`src/rtl/sun_pll_divn_prog.sv`:
```
// sun_pll_divn_prog
// Programmable PLL feedback divider with an integrated digital lock detector.
// Everything runs on the rising edge of the oscillator clock CK.
//
// Ports:
//   CK         in   oscillator clock
//   PWRUP_1V8  in   asynchronous active-low reset
//   DIV_N      in   requested divide ratio (quasi-static, 0/1 behave as 2)
//   CK_REF     in   reference clock, asynchronous to CK
//   CK_FB      out  divided clock to the PFD (registered)
//   LOCK       out  lock indication (registered)
//   MEAS       out  last measured reference period in CK cycles (saturating)
module sun_pll_divn_prog #(
  parameter int WIDTH       = 8,
  parameter int TOL         = 1,
  parameter int LOCK_THRESH = 4,
  parameter int MCNT_W      = 4
) (
  input  logic             CK,
  input  logic             PWRUP_1V8,
  input  logic [WIDTH-1:0] DIV_N,
  input  logic             CK_REF,
  output logic             CK_FB,
  output logic             LOCK,
  output logic [WIDTH+1:0] MEAS
);

  localparam int PW = WIDTH + 2;
  localparam logic [WIDTH-1:0]  N_MIN    = WIDTH'(2);
  localparam logic [WIDTH-1:0]  ONE_W    = WIDTH'(1);
  localparam logic [PW-1:0]     ONE_P    = PW'(1);
  localparam logic [PW-1:0]     TOL_P    = PW'(TOL);
  localparam logic [PW-1:0]     PCNT_MAX = {PW{1'b1}};
  localparam logic [MCNT_W-1:0] ONE_M    = MCNT_W'(1);
  localparam logic [MCNT_W-1:0] THRESH_M = MCNT_W'(LOCK_THRESH);

  // divider state
  logic             load_pend_r;
  logic [WIDTH-1:0] n_act_r;
  logic [WIDTH-1:0] div_cnt_r;
  logic             ck_fb_r;

  // reference measurement / lock state
  logic              ref_s1_r;
  logic              ref_s2_r;
  logic              ref_s3_r;
  logic [PW-1:0]     pcnt_r;
  logic [PW-1:0]     meas_r;
  logic [MCNT_W-1:0] mcnt_r;
  logic              lock_r;
  logic              first_edge_r;

  // combinational helpers
  logic [WIDTH-1:0]  n_eff_s;
  logic [WIDTH-1:0]  half_s;
  logic              wrap_s;
  logic              n_chg_s;
  logic              ref_rise_s;
  logic [PW-1:0]     n_act_p_s;
  logic [PW-1:0]     lo_s;
  logic [PW-1:0]     hi_s;
  logic              match_s;
  logic [MCNT_W-1:0] mcnt_inc_s;
  logic [MCNT_W-1:0] mcnt_nxt_s;
  logic              lock_nxt_s;
  logic              first_nxt_s;

  // Effective ratio, wrap detection and ratio-change detection.
  always_comb begin
    n_eff_s = (DIV_N < N_MIN) ? N_MIN : DIV_N;
    half_s  = {1'b0, n_act_r[WIDTH-1:1]};
    wrap_s  = (div_cnt_r == (n_act_r - ONE_W));
    // A ratio change only takes effect at a wrap, so that is where lock is lost.
    n_chg_s = wrap_s && !load_pend_r && (n_eff_s != n_act_r);
  end

  // Divider counter, shadow ratio and registered feedback clock.
  always_ff @(posedge CK or negedge PWRUP_1V8) begin
    if (!PWRUP_1V8) begin
      load_pend_r <= 1'b1;
      n_act_r     <= N_MIN;
      div_cnt_r   <= {WIDTH{1'b0}};
      ck_fb_r     <= 1'b0;
    end else if (load_pend_r) begin
      // First clock after release only captures the ratio; counting starts next.
      load_pend_r <= 1'b0;
      n_act_r     <= n_eff_s;
      div_cnt_r   <= {WIDTH{1'b0}};
      ck_fb_r     <= 1'b0;
    end else begin
      load_pend_r <= 1'b0;
      ck_fb_r     <= (div_cnt_r < half_s);
      if (wrap_s) begin
        div_cnt_r <= {WIDTH{1'b0}};
        n_act_r   <= n_eff_s;
      end else begin
        div_cnt_r <= div_cnt_r + ONE_W;
        n_act_r   <= n_act_r;
      end
    end
  end

  // Reference edge detect after the two-flop synchronizer.
  always_comb begin
    ref_rise_s = ref_s2_r & ~ref_s3_r;
  end

  // Tolerance window around the active ratio; lower bound clamps at zero.
  always_comb begin
    n_act_p_s = {2'b00, n_act_r};
    hi_s      = n_act_p_s + TOL_P;
    if (n_act_p_s > TOL_P) begin
      lo_s = n_act_p_s - TOL_P;
    end else begin
      lo_s = {PW{1'b0}};
    end
    match_s = (pcnt_r >= lo_s) && (pcnt_r <= hi_s);
  end

  // Match counter / lock next-state; a ratio change overrides any reference result.
  always_comb begin
    mcnt_inc_s  = (mcnt_r >= THRESH_M) ? THRESH_M : (mcnt_r + ONE_M);
    mcnt_nxt_s  = mcnt_r;
    lock_nxt_s  = lock_r;
    first_nxt_s = first_edge_r;
    if (n_chg_s) begin
      mcnt_nxt_s  = {MCNT_W{1'b0}};
      lock_nxt_s  = 1'b0;
      first_nxt_s = ref_rise_s ? 1'b0 : first_edge_r;
    end else if (ref_rise_s) begin
      if (first_edge_r) begin
        // The first period after reset is partial, so it is never compared.
        first_nxt_s = 1'b0;
      end else if (match_s) begin
        mcnt_nxt_s = mcnt_inc_s;
        lock_nxt_s = (mcnt_inc_s == THRESH_M) ? 1'b1 : lock_r;
      end else begin
        mcnt_nxt_s = {MCNT_W{1'b0}};
        lock_nxt_s = 1'b0;
      end
    end else begin
      mcnt_nxt_s  = mcnt_r;
      lock_nxt_s  = lock_r;
      first_nxt_s = first_edge_r;
    end
  end

  // Synchronizer, period counter, measurement and lock registers.
  always_ff @(posedge CK or negedge PWRUP_1V8) begin
    if (!PWRUP_1V8) begin
      ref_s1_r     <= 1'b0;
      ref_s2_r     <= 1'b0;
      ref_s3_r     <= 1'b0;
      pcnt_r       <= {PW{1'b0}};
      meas_r       <= {PW{1'b0}};
      mcnt_r       <= {MCNT_W{1'b0}};
      lock_r       <= 1'b0;
      first_edge_r <= 1'b1;
    end else begin
      ref_s1_r     <= CK_REF;
      ref_s2_r     <= ref_s1_r;
      ref_s3_r     <= ref_s2_r;
      mcnt_r       <= mcnt_nxt_s;
      lock_r       <= lock_nxt_s;
      first_edge_r <= first_nxt_s;
      if (ref_rise_s) begin
        // Count restarts at 1 so the value seen at the next edge is the period.
        pcnt_r <= ONE_P;
        meas_r <= pcnt_r;
      end else begin
        pcnt_r <= (pcnt_r == PCNT_MAX) ? pcnt_r : (pcnt_r + ONE_P);
        meas_r <= meas_r;
      end
    end
  end

  assign CK_FB = ck_fb_r;
  assign LOCK  = lock_r;
  assign MEAS  = meas_r;

endmodule
```
`config.mk`:
```
export PLATFORM = asap7
export DESIGN_NAME = sun_pll_divn_prog
export DESIGN_NICKNAME = d
export VERILOG_FILES = /design/src/rtl/sun_pll_divn_prog.sv
export SDC_FILE = /design/constraint.sdc
export NUM_CORES = 1
export LEC_CHECK = 0
export BUFFER_PORTS_ARGS = -buffer_cell BUFx4_ASAP7_75t_R
export CAP_MARGIN = 30
export CORE_UTILIZATION = 55
export CORNER = TC
export DETAILED_ROUTE_END_ITERATION = 8
export HOLD_SLACK_MARGIN = 12.0
export PLACE_DENSITY_LB_ADDON = 0.08
export SYNTH_ARGS = -nofsm -noshare
export SYNTH_HDL_FRONTEND = slang
export SYNTH_SLANG_ARGS = --single-unit
```
`constraint.sdc`:
```
# times in ps, capacitances in fF
create_clock -name CK -period 389 [get_ports CK]
set_input_delay 38.9 -clock CK [delete_from_list [all_inputs] [get_ports CK]]
set_output_delay 38.9 -clock CK [all_outputs]
set_load 1 [all_outputs]
```
Word-level counts from Yosys, hierarchy flattened
Cells that the tools add are included.

Bits in registers: 47. Bits in latches: 0. RAM bits: 0. Bits in read-only memories: 0. Bits of input ports: 11. Output and inout bits: 12. Logic and storage cells: 60. Memories kept: 0.

Add/subtract/negate cells: 6. Multiply operators: 0. Div/mod/pow operators: 0. Magnitude comparators: 6. Equal/unequal tests: 7. Shifts and indexed selects: 0. Multiplexer cells: 19. Bitwise gates (word level): 2. Reductions and logical operators: 8.

Operators by type and width (count): two-way mux 8 bit (5); two-way mux 10 bit (3); two-way mux 4 bit (5); adder 10 x 1 -> 10 bit (second input constant) (1); equality test 10 bit (second input constant) (1); >= comparator 10 bit (1); <= comparator 10 x 9 -> 1 bit (1); adder 8 x 1 -> 9 bit (second input constant) (1); subtractor 8 x 1 -> 9 bit (second input constant) (1); adder 8 x 1 -> 8 bit (second input constant) (1); equality test 8 bit (1); greater-than comparator 8 x 1 -> 1 bit (second input constant) (1); less-than comparator 8 x 2 -> 1 bit (second input constant) (1); less-than comparator 8 x 7 -> 1 bit (1); != test 8 bit (1); subtractor 8 x 1 -> 8 bit (second input constant) (1); two-way mux 1 bit (6); adder 4 x 1 -> 4 bit (second input constant) (1); equality test 4 x 3 -> 1 bit (second input constant) (1); >= comparator 4 x 3 -> 1 bit (second input constant) (1); nonzero test 2 bit (2); logical AND 1 bit (3); != test 3 x 2 -> 1 bit (second input constant) (1); AND reduction 3 bit (1); other kinds (6) (6).

Longest topological paths before layout
Depth in word-level cells: 8. Gate-level depth with buffers: 10. Mapped depth without buffers: 8.

Worst setup path before layout
Ideal clock, no wire load.

Kind: reg-to-reg. From: reg n_act_r[4]. To: reg mcnt_r[0]. Setup time: 27.9 ps. Arrival: 348.2 ps. Slack: 12.9 ps. Cell stages (with the launch flop): 11. Cell sequence: DFFASRHQNx1 BUFx6f OR5x1 BUFx6f OR3x1 AND3x2 OR3x1 OR4x1 AND2x2 OR4x1 OAI21x1.

Word-level cells in the longest chain between the ends: 8.

Ends and longest elaborated chain: start: declaration (line 39) `logic [WIDTH-1:0] n_act_r;`; start signal: assignment (line 87) `n_act_r <= n_eff_s;`; start signal: assignment (line 95) `n_act_r <= n_eff_s;`; start signal: assignment (line 98) `n_act_r <= n_act_r;`; subtractor 8 x 1 -> 9 bit or greater-than comparator 8 x 1 -> 1 bit (tied branches) (line 113, 112); two-way mux 10 bit (line 112) `if (n_act_p_s > TOL_P) begin`; >= comparator 10 bit (line 117) `match_s = (pcnt_r >= lo_s) && (pcnt_r <= hi_s);`; logical AND 1 bit (line 117); two-way mux 4 bit (line 134) `end else if (match_s) begin`; two-way mux 4 bit (line 131) `if (first_edge_r) begin`; two-way mux 4 bit (line 130) `end else if (ref_rise_s) begin`; two-way mux 4 bit (line 126) `if (n_chg_s) begin`; end signal: assignment (line 156) `mcnt_r <= {MCNT_W{1'b0}};`; end signal: assignment (line 163) `mcnt_r <= mcnt_nxt_s;`; end: declaration (line 49) `logic [MCNT_W-1:0] mcnt_r;`.

Parallel ways exist; a longest one is shown, timed or not. The select of a mux whose other input is x is not followed. A chain may end at the register's enable or synchronous reset.

Worst setup path in the final report
From: reg n_act_r[1]. To: reg mcnt_r[0].

Same word-level chain as after synthesis.

==> qor.yml <==
placed_design:
  preCtsSetupSlack_ps: 11.4
  dp_hpwl_um: 639
  placed_area_sq_um: 54.7
  port-buffer-count: 22
  gp_congestion: 0.595
timing:
  slew_headroom_pct: 63.7
  tns_ps: 0
  fin_skew_ps: 5.65
  period_needed_ps: 381
  tightest_slew_ps: 116
  rsz0062_at_grt: "false"
  fmax_ghz: 2.63
  timing.final.ws_setup_ps: 8.13
  setup_viol: 0
  timing.hold.ws_ps: 12.0
  fin_crit_sh_pct: 97.9
  drv_slew: 0
  finalHoldViolCount: 0
worst_setup_path:
  crit_chain: "BUFx6f -> OR3x1 -> MAJx2 -> AO21x1 -> OA221x2 -> OR4x1 -> AND2x2 -> OR4x1 -> OAI21x1"
  worstPathRequired_ps: 425
  path_buf_inv: 1
  cp_slowest_cell: "DFFASRHQNx1"
  cp.arrival_ps: 416
  cp_top_family: "simple AND/OR/NAND/NOR gates"
  cp-start-kind: "flip-flop"
  critPathCaptureType: "flip-flop"
  crit_fanout: 8
  worst_path_most_repeated_cell: "OR4x1"
  criticalPathCategory: "flip-flop to flip-flop"
  critical-path-max-stage-delay_ps: 83
  rrSetupSlack_ps: 8
power_and_ir_drop:
  combPwrFrac_pct: 49.5
  switching_power_uw: 142
  power.ir.vdd_worst_uv: 1840
  pwr-share-clk_pct: 15.8
  pwr_density_cell_nw_per_um2: 7000
  p_leak_nw: 40.1
  p_sw_share_pct: 36.2
  sequentialPowerShare_pct: 34.7
  p_int_uw: 251
clocking:
  clock_latency_ps: 55
  clock-sinks: 46
  cts_buffers: 5
  cts-root-buf: "BUFx2"
  clock_path_buffers: 2
  clk_pin_slew_ps: 39
  cts_tree: "done"
  cts_max_level: 2
logic_synthesis:
  synth-compound-area-share_pct: 22.5
  ys_seq_area_share_pct: 35.9
  synth_comb_area_leader: "compound AO/OA/AOI/OAI gates"
  synth_warnings: 1
  synth_top_area_cell: "DFFASRHQNx1"
  synth.distinct_cells: 42
  synthTopCellsByArea: "DFFASRHQNx1, XNOR2x2, OA21x2"
  synthAdderAreaFrac_pct: 1.89
  syn_area_sq_um: 48.6
  synth-simple-area-share_pct: 21.8
  ys_seq_elements: 46
  yosys.area_share.xor_xnor_pct: 10.6
  syn_inst: 350
  syn_avg_cell_area_sq_um: 0.139
  synth_top_area_share_pct: 35.9
grt:
  grt-ovfl-total: 0
  grt_max_degree: 47
  grt_pass1_wl_um: 1390
  grt_util_all_layers_pct: 8.34
  grt_pass1_vias: 3059
cells_and_area:
  area_growth_pct: 15.5
  drive_gt1_share_pct: 38.2
  fillers: 484
  regArea_sq_um: 17.4
  fin_area_sq_um: 56.1
  multi_input_area_sq_um: 27.6
  antenna_cells: 0
  fin_nets: 444
floorplanning:
  start_util_pct: 56.7
  dieHeight_um: 11.4
  io_pins: 23
  fp.coreArea_sq_um: 85.8
  fp.dieW_um: 11.4
  row_count: 34
  dieArea_sq_um: 130
route:
  wl_per_cell_um: 1.70
  detail-route-antenna-nets: 0
  drt_pass1_iterations: 4
  wirelength_um: 849
  drt_iter0_markers: 76
  viasPerCell: 6.94
  num_vias: 3469
  drc: 0
job:
  maxCapViolCount: 0
hold_path:
  hold_path.class: "input pin to async pin"
status:
  run_status: "complete, no violations"
-- stage by stage --
step | power, mW | util [%] | std cells
after floorplan | 0.295 | - | 395
after global placement | 0.330 | 63.7 | 482
after detailed placement | 0.330 | 63.7 | 482
after CTS | 0.393 | 65.1 | 497
after global routing | 0.407 | 65.4 | 500
final | 0.393 | 65.4 | 500
-- synth_stat cells --
| master | instances |
|---|---|
| AO32x1 | 1 |
| OR2x2 | 8 |
| AND2x2 | 15 |
| AOI221x1 | 1 |
| MAJx2 | 7 |
| OR4x1 | 6 |
| OR4x2 | 1 |
| AND3x2 | 1 |
| TIELOx1 | 1 |
| AO22x1 | 3 |
| OA211x2 | 8 |
| XOR2x2 | 10 |
| OA31x2 | 2 |
| OR3x1 | 13 |
| OR5x1 | 3 |
| AO21x1 | 22 |
| AOI21x1 | 6 |
| AO211x2 | 3 |
| AND3x1 | 26 |
| NOR2x1 | 7 |
| AOI22x1 | 1 |
| BUFx2 | 15 |
| AND4x1 | 6 |
| OA222x2 | 1 |
| BUFx3 | 3 |
| NAND2x1 | 17 |
| AO221x1 | 3 |
| AND4x2 | 3 |
| BUFx4f | 1 |
| AND5x1 | 1 |
| OAI21x1 | 14 |
| AOI211x1 | 1 |
| XNOR2x2 | 22 |
| NOR3x1 | 3 |
| TIEHIx1 | 1 |
| OA221x2 | 1 |
| OA21x2 | 24 |
| INVx1 | 36 |
| OAI22x1 | 2 |
| NAND3x1 | 2 |
| DFFASRHQNx1 | 46 |
| BUFx6f | 3 |
-- area by class of cell --
| class | count | area share [%] |
|---|---|---|
| clock buffer | 6 | 0.961 |
| timing repair buffer | 53 | 8.81 |
| tap | 68 | 3.53 |
| inverter | 36 | 2.81 |
| tie | 47 | 3.66 |
| multi-input combinational | 244 | 49.2 |
| sequential | 46 | 31.1 |
-- timing repair --
item / CTS / global route
endpoints found under the hold margin: 50 / 0
setup buffers: 0 / 3
hold buffers: 9 / 0
setup endpoints to repair: 0 / 1
resized for setup: 0 / 0
-- state kept, by name (all words and copies together) (netlist names) --
name,cells
load_pend_r,1
first_edge_r,1
pcnt_r,10
div_cnt_r,8
LOCK,1
MEAS,10
ref_s3_r,1
ref_s1_r,1
CK_FB,1
mcnt_r,3
n_act_r,8
ref_s2_r,1
-- layout by cell type, fill, tap and decap left out, types with 10 or more instances in the layout --
master       count
NAND2x1         17
AND3x1          26
OA21x2          24
XOR2x2          10
DFFASRHQNx1     46
OR3x1           13
BUFx2           14
XNOR2x2         22
BUFx4           22
OAI21x1         14
AND2x2          15
AO21x1          22
TIEHIx1         46
BUFx3           20
INVx1           36
-- power groups by stage --
stage	logic, mW	clock network, mW	registers [mW]
global placement	0.190	0	0.140
finish	0.194	0.0619	0.136
floorplan	0.160	0	0.135
global route	0.203	0.0667	0.138
CTS	0.192	0.0641	0.136
detailed placement	0.190	0	0.140
-- logic make-up after synthesis --
logic type,Yosys count
buffers and inverters,58
AOI/OAI and AO/OA,93
DFF,46
other,2
adders and majority gates,7
and+or+nand+nor,112
xor gates and xnor gates,32
-- metal layers --
metal	global-route usage (%)	vias up	share of wire (%)	wire length, um
M1	-	1330	-	-
M2	20.6	1955	41	345
M3	16.1	165	49	417
M4	2.01	19	7.9	67
M5	2.09	0	2.1	18
M6	0	0	0	0
M7	0	-	0	0
-- path summary, 6_finish.rpt --
path                                   startpoint                       end  cells after the start
setup / recovery           n_act_r[1]$_DFFE_PN1P_     mcnt_r[0]$_DFFE_PN0P_                      9
hold / removal                          PWRUP_1V8     pcnt_r[1]$_DFFE_PN0P_                      2
setup reg to reg           n_act_r[1]$_DFFE_PN1P_     mcnt_r[0]$_DFFE_PN0P_                      9
hold reg to reg                ref_s1_r$_DFF_PN0_        ref_s2_r$_DFF_PN0_                      1
max in group asynchronous               PWRUP_1V8  first_edge_r$_DFFE_PN1P_                      2
min in group CK                            CK_REF        ref_s1_r$_DFF_PN0_                      3
Power figures use the tool's default switching activity.
